### src/rtl/serial_host_streamer_if.sv
// rtl/serial_host_streamer_if.sv - UART byte pair and frame-memory read port of the serial host streamer
// Signals:
//   tx_dv/tx_byte   : host -> UART, one-cycle send strobe and byte
//   tx_done         : UART -> host, one-cycle pulse when the byte has left
//   rx_dv/rx_byte   : UART -> host, one-cycle receive strobe and byte
//   rd_en/frame_addr: host -> memory, read strobe and frame index
//   frame_data      : memory -> host, valid one cycle after rd_en
// Modports: master = the streamer, slave = the UART / memory side.
interface serial_host_streamer_if #(
    parameter int ADDR_W = 16
);
    logic              tx_dv;
    logic [7:0]        tx_byte;
    logic              tx_done;
    logic              rx_dv;
    logic [7:0]        rx_byte;
    logic              rd_en;
    logic [ADDR_W-1:0] frame_addr;
    logic [31:0]       frame_data;

    modport master (
        output tx_dv, tx_byte, rd_en, frame_addr,
        input  tx_done, rx_dv, rx_byte, frame_data
    );

    modport slave (
        input  tx_dv, tx_byte, rd_en, frame_addr,
        output tx_done, rx_dv, rx_byte, frame_data
    );
endinterface

### src/rtl/serial_host_streamer.sv
// rtl/serial_host_streamer.sv - host-side initiator for the console replay serial protocol
// Ports:
//   clk, reset       : clock, synchronous active-high reset
//   start            : one-cycle pulse, begins a session when not busy
//   frame_count      : number of frames to play, sampled on start
//   bus (master)     : UART tx/rx byte pair and frame-memory read port
//   busy/done/error  : session status; error_code holds the abort cause
//   frames_sent      : frames accepted by the device
// Optional feature macro SERIAL_HOST_PING_EN: ping the device (0xAA, expect 0x55)
// after a long request-free stall in STREAM_WAIT.
module serial_host_streamer #(
    parameter int ADDR_W           = 16,
    parameter int PREBUFFER_FRAMES = 64,
    parameter int RESP_TIMEOUT     = 40000,
    parameter int RESP_WINDOW      = 20000
) (
    input  logic                  clk,
    input  logic                  reset,
    input  logic                  start,
    input  logic [ADDR_W-1:0]     frame_count,
    serial_host_streamer_if.master bus,
    output logic                  busy,
    output logic                  done,
    output logic                  error,
    output logic [7:0]            error_code,
    output logic [ADDR_W-1:0]     frames_sent
);
    localparam int T_MAX = (RESP_TIMEOUT > RESP_WINDOW) ? RESP_TIMEOUT : RESP_WINDOW;
`ifdef SERIAL_HOST_PING_EN
    localparam int CNT_MAX = (2 * RESP_TIMEOUT > T_MAX) ? 2 * RESP_TIMEOUT : T_MAX;
`else
    localparam int CNT_MAX = T_MAX;
`endif
    localparam int CNT_W = $clog2(CNT_MAX + 1);
    localparam logic [CNT_W-1:0]  TO_LAST  = CNT_W'(RESP_TIMEOUT - 1);
    localparam logic [CNT_W-1:0]  WIN_LAST = CNT_W'(RESP_WINDOW - 1);
    localparam logic [ADDR_W-1:0] PB_LAST  = ADDR_W'(PREBUFFER_FRAMES - 1);
`ifdef SERIAL_HOST_PING_EN
    localparam logic [CNT_W-1:0]  PING_LAST = CNT_W'(2 * RESP_TIMEOUT - 1);
`endif

    typedef enum logic [4:0] {
        ST_IDLE, ST_RST_SEND, ST_RST_WAIT1, ST_RST_WAIT2,
        ST_SETUP_SEND, ST_SETUP_WAIT1, ST_SETUP_WAIT2,
        ST_FETCH, ST_FETCH_RD, ST_FETCH_CAP, ST_FRAME_SEND, ST_FRAME_WIN,
        ST_STREAM_WAIT, ST_PING_SEND, ST_PING_WAIT, ST_DONE, ST_ERROR
    } state_t;

    state_t            state, state_n, wait_next, send_next;
    logic [CNT_W-1:0]  cnt;
    logic [2:0]        idx;
    logic              in_flight, tx_dv_r, rd_en_r, phase_stream, pending;
    logic [7:0]        tx_byte_r, send_byte, exp_byte, err_n;
    logic [ADDR_W-1:0] addr_r, fcount;
    logic [31:0]       frame_r;
    logic              counting, is_send, is_wait, send_last, issue_rd, commit;
    logic              enter_stream, take_req, set_pend, start_go, go_err;
    logic              byte_ack, rx_req;

    assign byte_ack = in_flight && bus.tx_done;
    assign rx_req   = bus.rx_dv && (bus.rx_byte == 8'h41);

    assign bus.tx_dv      = tx_dv_r;
    assign bus.tx_byte    = tx_byte_r;
    assign bus.rd_en      = rd_en_r;
    assign bus.frame_addr = addr_r;
    assign busy  = !(state == ST_IDLE || state == ST_DONE || state == ST_ERROR);
    assign done  = (state == ST_DONE);
    assign error = (state == ST_ERROR);

    always_comb begin
        state_n = state;   wait_next = state;  send_next = state;
        counting = 1'b0;   is_send = 1'b0;     is_wait = 1'b0;
        send_byte = 8'h00; send_last = 1'b0;   exp_byte = 8'h00;
        issue_rd = 1'b0;   commit = 1'b0;      enter_stream = 1'b0;
        take_req = 1'b0;   start_go = 1'b0;    go_err = 1'b0;
        err_n = 8'h00;
        case (state)
            ST_IDLE, ST_DONE, ST_ERROR: begin
                if (start) begin
                    start_go = 1'b1;
                    state_n  = ST_RST_SEND;
                end
            end
            ST_RST_SEND: begin
                is_send = 1'b1; send_byte = 8'h52; send_last = 1'b1; send_next = ST_RST_WAIT1;
            end
            ST_RST_WAIT1:   begin is_wait = 1'b1; exp_byte = 8'h01; wait_next = ST_RST_WAIT2;   end
            ST_RST_WAIT2:   begin is_wait = 1'b1; exp_byte = 8'h52; wait_next = ST_SETUP_SEND;  end
            ST_SETUP_SEND: begin
                is_send = 1'b1; send_last = (idx == 3'd4); send_next = ST_SETUP_WAIT1;
                case (idx)
                    3'd0:    send_byte = 8'h53;
                    3'd1:    send_byte = 8'h41;
                    3'd2:    send_byte = 8'h4D;
                    3'd3:    send_byte = 8'h80;
                    default: send_byte = 8'h00;
                endcase
            end
            ST_SETUP_WAIT1: begin is_wait = 1'b1; exp_byte = 8'h01; wait_next = ST_SETUP_WAIT2; end
            ST_SETUP_WAIT2: begin is_wait = 1'b1; exp_byte = 8'h53; wait_next = ST_FETCH;       end
            ST_FETCH: begin
                if (frames_sent == fcount) begin
                    state_n = ST_DONE;
                end else begin
                    issue_rd = 1'b1;
                    state_n  = ST_FETCH_RD;
                end
            end
            // Memory sees rd_en in FETCH_RD; its data is captured on leaving FETCH_CAP.
            ST_FETCH_RD:  state_n = ST_FETCH_CAP;
            ST_FETCH_CAP: state_n = ST_FRAME_SEND;
            ST_FRAME_SEND: begin
                is_send = 1'b1; send_last = (idx == 3'd4); send_next = ST_FRAME_WIN;
                case (idx)
                    3'd0:    send_byte = 8'h41;
                    3'd1:    send_byte = frame_r[31:24];
                    3'd2:    send_byte = frame_r[23:16];
                    3'd3:    send_byte = frame_r[15:8];
                    default: send_byte = frame_r[7:0];
                endcase
            end
            ST_FRAME_WIN: begin
                counting = 1'b1;
                if (bus.rx_dv && bus.rx_byte == 8'hB0) begin
                    // Overrun: the frame is not committed and is resent on the next request.
                    enter_stream = 1'b1;
                    state_n      = ST_STREAM_WAIT;
                end else if (bus.rx_dv && (bus.rx_byte == 8'hFF || bus.rx_byte == 8'hFE)) begin
                    go_err = 1'b1;
                    err_n  = bus.rx_byte;
                end else if (cnt == WIN_LAST) begin
                    commit = 1'b1;
                    if (phase_stream || frames_sent == PB_LAST) begin
                        enter_stream = 1'b1;
                        state_n      = ST_STREAM_WAIT;
                    end else begin
                        state_n = ST_FETCH;
                    end
                end
            end
            ST_STREAM_WAIT: begin
                if (pending || rx_req) begin
                    take_req = 1'b1;
                    state_n  = ST_FETCH;
                end
`ifdef SERIAL_HOST_PING_EN
                else begin
                    counting = 1'b1;
                    if (cnt == PING_LAST) state_n = ST_PING_SEND;
                end
`endif
            end
`ifdef SERIAL_HOST_PING_EN
            ST_PING_SEND: begin
                is_send = 1'b1; send_byte = 8'hAA; send_last = 1'b1; send_next = ST_PING_WAIT;
            end
            ST_PING_WAIT: begin
                counting = 1'b1;
                if (bus.rx_dv) begin
                    if (bus.rx_byte == 8'h55) begin
                        state_n = ST_STREAM_WAIT;
                    end else if (bus.rx_byte != 8'h41) begin
                        go_err = 1'b1;
                        err_n  = bus.rx_byte;
                    end
                end else if (cnt == TO_LAST) begin
                    go_err = 1'b1;
                    err_n  = 8'hE2;
                end
            end
`endif
            default: state_n = ST_IDLE;
        endcase

        if (is_send && byte_ack && send_last) state_n = send_next;

        if (is_wait) begin
            counting = 1'b1;
            if (bus.rx_dv) begin
                if (bus.rx_byte == exp_byte) begin
                    state_n = wait_next;
                end else begin
                    go_err = 1'b1;
                    err_n  = bus.rx_byte;
                end
            end else if (cnt == TO_LAST) begin
                go_err = 1'b1;
                err_n  = 8'hE1;
            end
        end

        // A request outside the handshake waits is remembered for STREAM_WAIT.
        set_pend = rx_req && busy && !is_wait && (state != ST_STREAM_WAIT);

        if (go_err) state_n = ST_ERROR;
    end

    always_ff @(posedge clk) begin
        if (reset) begin
            state <= ST_IDLE;  cnt <= '0;        idx <= '0;        in_flight <= 1'b0;
            tx_dv_r <= 1'b0;   tx_byte_r <= '0;  rd_en_r <= 1'b0;  addr_r <= '0;
            frame_r <= '0;     fcount <= '0;     frames_sent <= '0;
            error_code <= '0;  phase_stream <= 1'b0; pending <= 1'b0;
        end else begin
            state <= state_n;

            if (state_n != state || !counting) cnt <= '0;
            else                               cnt <= cnt + 1'b1;

            // One byte in flight at a time: tx_dv is raised only when the previous tx_done has landed.
            tx_dv_r <= 1'b0;
            if (state_n != state) begin
                idx       <= '0;
                in_flight <= 1'b0;
            end else if (is_send && !in_flight) begin
                in_flight <= 1'b1;
                tx_dv_r   <= 1'b1;
                tx_byte_r <= send_byte;
            end else if (byte_ack) begin
                in_flight <= 1'b0;
                idx       <= idx + 1'b1;
            end

            rd_en_r <= issue_rd;
            if (issue_rd) addr_r <= frames_sent;
            if (state == ST_FETCH_CAP) frame_r <= bus.frame_data;

            if (start_go) begin
                fcount       <= frame_count;
                frames_sent  <= '0;
                error_code   <= '0;
                phase_stream <= 1'b0;
            end else begin
                if (commit && frames_sent != fcount) frames_sent <= frames_sent + 1'b1;
                if (enter_stream) phase_stream <= 1'b1;
                if (go_err) error_code <= err_n;
            end

            if (start_go || take_req) pending <= 1'b0;
            else if (set_pend)        pending <= 1'b1;
        end
    end
endmodule
### src/flat_wrapper.sv
// flat-port wrapper written by rule: the top's interface ports become plain ports
module serial_host_streamer_flat 
#(
    parameter int ADDR_W           = 16,
    parameter int PREBUFFER_FRAMES = 64,
    parameter int RESP_TIMEOUT     = 40000,
    parameter int RESP_WINDOW      = 20000
)
  (clk, reset, start, frame_count, busy, done, error, error_code, frames_sent, bus_tx_dv, bus_tx_byte, bus_rd_en, bus_frame_addr, bus_tx_done, bus_rx_dv, bus_rx_byte, bus_frame_data);
  serial_host_streamer_if #(.ADDR_W(ADDR_W)) bus_i ();
  input  logic clk;
  input  logic reset;
  input  logic start;
  input  logic [ADDR_W-1:0] frame_count;
  output logic busy;
  output logic done;
  output logic error;
  output logic [7:0] error_code;
  output logic [ADDR_W-1:0] frames_sent;
  output wire logic [$bits(bus_i.tx_dv)-1:0] bus_tx_dv;
  output wire logic [$bits(bus_i.tx_byte)-1:0] bus_tx_byte;
  output wire logic [$bits(bus_i.rd_en)-1:0] bus_rd_en;
  output wire logic [$bits(bus_i.frame_addr)-1:0] bus_frame_addr;
  input wire logic [$bits(bus_i.tx_done)-1:0] bus_tx_done;
  input wire logic [$bits(bus_i.rx_dv)-1:0] bus_rx_dv;
  input wire logic [$bits(bus_i.rx_byte)-1:0] bus_rx_byte;
  input wire logic [$bits(bus_i.frame_data)-1:0] bus_frame_data;
  assign bus_tx_dv = bus_i.tx_dv;
  assign bus_tx_byte = bus_i.tx_byte;
  assign bus_rd_en = bus_i.rd_en;
  assign bus_frame_addr = bus_i.frame_addr;
  assign bus_i.tx_done = bus_tx_done;
  assign bus_i.rx_dv = bus_rx_dv;
  assign bus_i.rx_byte = bus_rx_byte;
  assign bus_i.frame_data = bus_frame_data;
  serial_host_streamer #(.ADDR_W(ADDR_W), .PREBUFFER_FRAMES(PREBUFFER_FRAMES), .RESP_TIMEOUT(RESP_TIMEOUT), .RESP_WINDOW(RESP_WINDOW)) u_core (.clk(clk), .reset(reset), .start(start), .frame_count(frame_count), .bus(bus_i), .busy(busy), .done(done), .error(error), .error_code(error_code), .frames_sent(frames_sent));
endmodule
### config.mk
export PLATFORM = asap7
export DESIGN_NAME = serial_host_streamer_flat
export DESIGN_NICKNAME = d
export VERILOG_FILES = /design/src/rtl/serial_host_streamer_if.sv /design/src/rtl/serial_host_streamer.sv /design/src/flat_wrapper.sv
export SDC_FILE = /design/constraint.sdc
export NUM_CORES = 1
export LEC_CHECK = 0
export BUFFER_PORTS_ARGS = -buffer_cell BUFx2_ASAP7_75t_R
export CAP_MARGIN = 20
export CORE_UTILIZATION = 43
export CORNER = BC
export DETAILED_ROUTE_END_ITERATION = 8
export HOLD_SLACK_MARGIN = 15.0
export MAX_ROUTING_LAYER = M5
export SYNTH_ARGS = -nofsm -noshare
export SYNTH_HDL_FRONTEND = slang
export SYNTH_SLANG_ARGS = --single-unit
### constraint.sdc
# times in ps, capacitances in fF
create_clock -name clk -period 380 [get_ports clk]
set_clock_uncertainty 5 [all_clocks]
set_input_delay 114 -clock clk [delete_from_list [all_inputs] [get_ports clk]]
set_output_delay 114 -clock clk [all_outputs]
set_load 5 [all_outputs]
==> flow_summary.ini, run 1 <==
[outcome]
status = completed

[clocking]
root_buffer = BUFx4
clk_path_buf_depth = 2
clk_latency_ps = 62
cts_tree = done
cts_hold_buf = 0
clk_pin_slew_ps = 12
numClockSinks = 125
htree_levels = 4
cts_inserted_buffers = 17

[route]
avgViaCountPerCell = 7.35
num_vias = 7174
wl_m4_um = 151
avgRoutedWirePerCell_um = 2.18
drt-m2-wl_um = 923
routed_wl_mm = 2.13
first_iter_violations = 183
ant_nets = 0
wl_m3_um = 962
drc = 0
first_pass_iters = 4

[cells_and_area]
drive_gt1_frac = 0.431
diodes = 0
multi_input_area_um2 = 52.6
num-fill-cells = 1191
register_area_um2 = 36.5
area_growth_pct = 16.5
final_nets = 914

[pwr]
p_leak_uw = 0.0761
vdd_ir_drop_max_mv = 4.83
powerDensity_nw_per_um2 = 11700

[synth]
synth-async-reset-ratio = 0
yosys.area.top_type = DFFHQNx1
syn_avg_cell_area_um2 = 0.129
synth_ff_type = DFFHQNx1
ys_seq_area_frac = 0.377
syn_area_um2 = 96.7
synthDistinctLibCells = 39
ys_top_cells_by_count = 125 x DFFHQNx1, 81 x INVx1, 77 x NAND2x1, 75 x OA211x2, 46 x OR3x1
synth_seq_cells = 125
synthTopCellsByArea = DFFHQNx1 38%, OA211x2 9.0%, NAND2x1 7.0%, XNOR2x2 5.3%, OR3x1 4.2%
netlist_instances = 748
synth_most_common_cell = DFFHQNx1
ys.warnings.count = 1
yosysTopAreaCellShare = 0.377
syn_nets = 809

[worst_hold_path]
hp-class = flip-flop to flip-flop

[timing]
rsz0062_at_grt = no
finalHoldViolations = 0
setup_tns_ps = 0
hold_ws_ps = 32.6
tightest_slew_ps = 95.0
finalMaxSlewViolations = 0
worst_slack_ps = 14.2
layout_min_cycle_time_ps = 366
max_slew_margin = 0.703
finalSetupViolCount = 0
period_share = 0.963
timing.fmax_mhz = 2730

[placed_design]
place_hpwl_mm = 1.56
numPortBuffers = 113
routabilityCongestion = 0.689
dpl_worst_slack_ps = 0.636

[global_route]
first_global_vias = 6746
overflow = 0
grt_pass1_wl_mm = 3.31
grtUsageTotal = 0.117
grt_start_max_net_pins = 65

[worst_setup_path]
required_ps = 261
critPathMaxFanout = 13
critPathArrivalTime_ps = 247
worstSetupEndpointType = output port
cp-start-kind = flip-flop
critical_path_class = flip-flop to output port

[floorplan]
core_area_um2 = 222
ios = 114
die_area_um2 = 289
initial_core_util = 0.436
die_y_um = 17.0
chipWidth_um = 17.0
rows = 55

[job]
cap_violations = 0
[cells in the final DEF (no fill, tap or decap), drive strengths merged]
cell,count
OR3,48
NAND3,6
AOI211,6
OA21,15
OA211,75
CKINVDC,1
AO221,5
XNOR2,34
OAI21,17
OR5,9
INV,88
XOR2,6
DFFHQN,125
AO211,1
AO21,22
AND3,30
AND2,42
OR4,21
OAI22,1
AND5,9
AND4,27
BUF,161
AO32,5
AO22,3
AOI21,10
NAND2,77
OR2,11
NOR2,11
[sequential cells by signal, indices dropped and copies added (netlist names)]
signal                 count
u_core.frame_r            32
u_core.bus.frame_addr     16
u_core.cnt                16
u_core.fcount             16
u_core.frames_sent        16
u_core.bus.tx_byte         8
u_core.error_code          8
u_core.state               5
u_core.idx                 3
u_core.bus.rd_en           1
u_core.bus.tx_dv           1
u_core.in_flight           1
u_core.pending             1
u_core.phase_stream        1
[worst max-delay path: stages (launching register included)]
cell	delay [ps]
DFFHQNx2	63
BUFx3	26
OR3x1	27
NOR2x1	14
AO21x1	22
INVx1	8
BUFx2	20
[power by group]
part	leakage (µW)	switching (µW)	internal [µW]
combinational	0.0495	68.0	59.8
clock	0.00604	229	439
sequential	0.0206	9.93	514
[routing by layer]
metal | global-route usage | share of wire | vias to the layer above
M5 | 0.0326 | 0.043 | 0
M2 | 0.224 | 0.43 | 3885
M4 | 0.0235 | 0.071 | 85
M7 | - | 0 | -
M6 | - | 0 | 0
M3 | 0.161 | 0.45 | 375
M1 | - | - | 2829
[final timing paths]
kind	from	end	slack (ps)	cells after the start
worst max-delay path	u_core.state[2]	busy	14	6
worst min-delay path	u_core.phase_stream	u_core.phase_stream	33	1
worst max register to register	u_core.state[0]	u_core.cnt[3]	52	9
worst min register to register	u_core.phase_stream	u_core.phase_stream	33	1
[kinds of logic after synthesis]
kind of cell,share of synthesized area
XOR/XNOR,0.0666
flip-flops,0.377
buffers and inverters,0.0800
AND/OR/NAND/NOR,0.285
AO/OA/AOI/OAI,0.191
[layout make-up]
type | count | area share
Clock buffer | 25 | 0.0505
Clock inverter | 7 | 0.00763
Inverter | 82 | 0.0320
Multi-Input combinational cell | 491 | 0.466
Sequential cell | 125 | 0.324
Tap cell | 110 | 0.0285
Timing Repair Buffer | 136 | 0.0915
[per-stage QoR]
stage / std cells / power (µW) / instance area [µm²] / util
after global routing: 976 / 1350 / 113 / 0.507
after global placement: 944 / 665 / 106 / 0.478
final: 976 / 1320 / 113 / 0.507
after CTS: 976 / 1330 / 113 / 0.507
after floorplan: 748 / 639 / 96.7 / -
after detailed placement: 944 / 667 / 106 / 0.478
[repair_timing]
item | 4_1_cts | 5_1_grt
setup buffers | 0 | 0
resized for setup | 0 | 2
endpoints found under the setup margin | 0 | 1
No activity file was read; power rests on OpenSTA's default activity.
==> run 2: changes to the inputs <==
- CELL_PAD_IN_SITES_DETAIL_PLACEMENT: not set -> 1
- CELL_PAD_IN_SITES_GLOBAL_PLACEMENT: not set -> 1
- PLACE_DENSITY_LB_ADDON: not set -> 0.1
==> run 2 against run 1 <==
Compared with the run above:
- design area up 0.54%
- setup slack worse by 1.9 ps
- maximum frequency down 0.51%
- power down 2.1%
- sequential power about the same
- utilization up 0.28 points
- via count up 0.71%
- clock power down 4.3%
- combinational power about the same
- final cell count up 0.31%
- largest power group unchanged
==> flow_summary.ini, run 2 (synthesized netlist as in run 1, its figures left out) <==
[outcome]
status = completed

[worst_setup_path]
critPathBufInv = 4
slowest_stage = DFFHQNx2
critPathMaxFanout = 12
critPathArrivalTime_ps = 249
required_ps = 261
crit_chain = INVx1 > BUFx3 > NAND2x1 > NOR2x1 > AO21x1 > INVx1 > BUFx2
critPathTopFamily = buffers and inverters
crit_path_max_incr_delay_ps = 62
critical_path_class = flip-flop to output port
cp-start-kind = flip-flop
worstSetupEndpointType = output port
cp_common_cell = INVx1

[placed_design]
dpl_worst_slack_ps = 1.75
numPortBuffers = 113
routabilityCongestion = 0.624
place_hpwl_mm = 1.67

[worst_hold_path]
hp-class = flip-flop to flip-flop

[timing]
finalMaxSlewViolations = 0
finalSetupViolCount = 0
timing.fmax_mhz = 2720
period_share = 0.968
max_slew_margin = 0.701
hold_ws_ps = 32.0
setup_tns_ps = 0
finalHoldViolations = 0
layout_min_cycle_time_ps = 368
tightest_slew_ps = 95.6
rsz0062_at_grt = no
worst_slack_ps = 12.3

[route]
avgRoutedWirePerCell_um = 2.31
ant_nets = 0
first_iter_violations = 152
avgViaCountPerCell = 7.38
num_vias = 7225
drc = 0
first_pass_iters = 3
routed_wl_mm = 2.26

[global_route]
overflow = 0
grtUsageTotal = 0.125
grt_pass1_wl_mm = 3.55
first_global_vias = 7179
grt_start_max_net_pins = 54

[clocking]
post_cts_resized = 0
clk_path_buf_depth = 2
clk_pin_slew_ps = 13
htree_levels = 4
numClockSinks = 125
cts_hold_buf = 0
cts_tree = done
root_buffer = BUFx4
cts_inserted_buffers = 17
clk_latency_ps = 63
cts_setup_buffers = 0

[job]
cap_violations = 0

[cells_and_area]
final_common_cell = DFFHQNx1
final_nets = 917
drive_gt1_frac = 0.433
regMostFlops = u_core.frame_r
area_growth_pct = 17.1
final_cell_mix = 123 x DFFHQNx1, 114 x BUFx2, 81 x INVx1
largest_reg_flops = 32
diodes = 0

[floorplan]
chipWidth_um = 17.0
initial_core_util = 0.436
die_y_um = 17.0
core_area_um2 = 222
ios = 114
rows = 55
die_area_um2 = 289

[pwr]
vdd_ir_drop_max_mv = 4.31
p_leak_uw = 0.0761
powerDensity_nw_per_um2 = 11400
-- run 2: cell types whose count changed in the layout (fill, tap and decap cells not counted), sizes merged --
cell     delta
CKINVDC     +3
INV         -1
BUF         +1
-- run 2: layout make-up --
cell class	instances	area [µm²]
well taps	110	3.21
inverters	82	3.60
fillers	1521	109
flip-flops and latches	125	36.5
repair buffers	139	10.6
clock buffers	23	5.02
multi-input cells	491	52.6
clock inverters	9	1.82
-- run 2: final timing paths --
kind,from,endpoint,slack [ps],cells past startpoint
hold / removal,u_core.phase_stream,u_core.phase_stream,32,1
hold reg to reg,u_core.phase_stream,u_core.phase_stream,32,1
setup reg to reg,u_core.state[1],u_core.cnt[3],45,10
setup / recovery,u_core.state[0],busy,12,7
-- run 2: per-layer routing --
layer  part of all wire  GRT usage  routed length (µm)  vias to the layer above
M1                    -          -                   -                     2836
M2                 0.43      0.229                 975                     4003
M3                 0.47      0.183                1060                      305
M4                0.065     0.0297                 146                       81
M5                0.035     0.0301                  79                        0
M6                    0          -                   0                        0
M7                    0          -                   0                        -
-- run 2: report_power, final --
| group | total, µW | leakage (µW) | internal (µW) | switching, µW |
|---|---|---|---|---|
| logic | 130 | 0.0498 | 60.6 | 69.0 |
| registers | 523 | 0.0206 | 513 | 9.81 |
| clock network | 639 | 0.00565 | 394 | 244 |
| total | 1290 | 0.0761 | 968 | 323 |
-- run 2: per-stage QoR --
step	total power, µW	instance area, µm²	utilization	cells
2_1_floorplan	639	96.7	-	748
3_3_place_gp	667	106	0.479	947
3_5_place_dp	669	106	0.479	947
4_1_cts	1300	113	0.510	979
5_1_grt	1320	113	0.510	979
6_report	1290	113	0.510	979
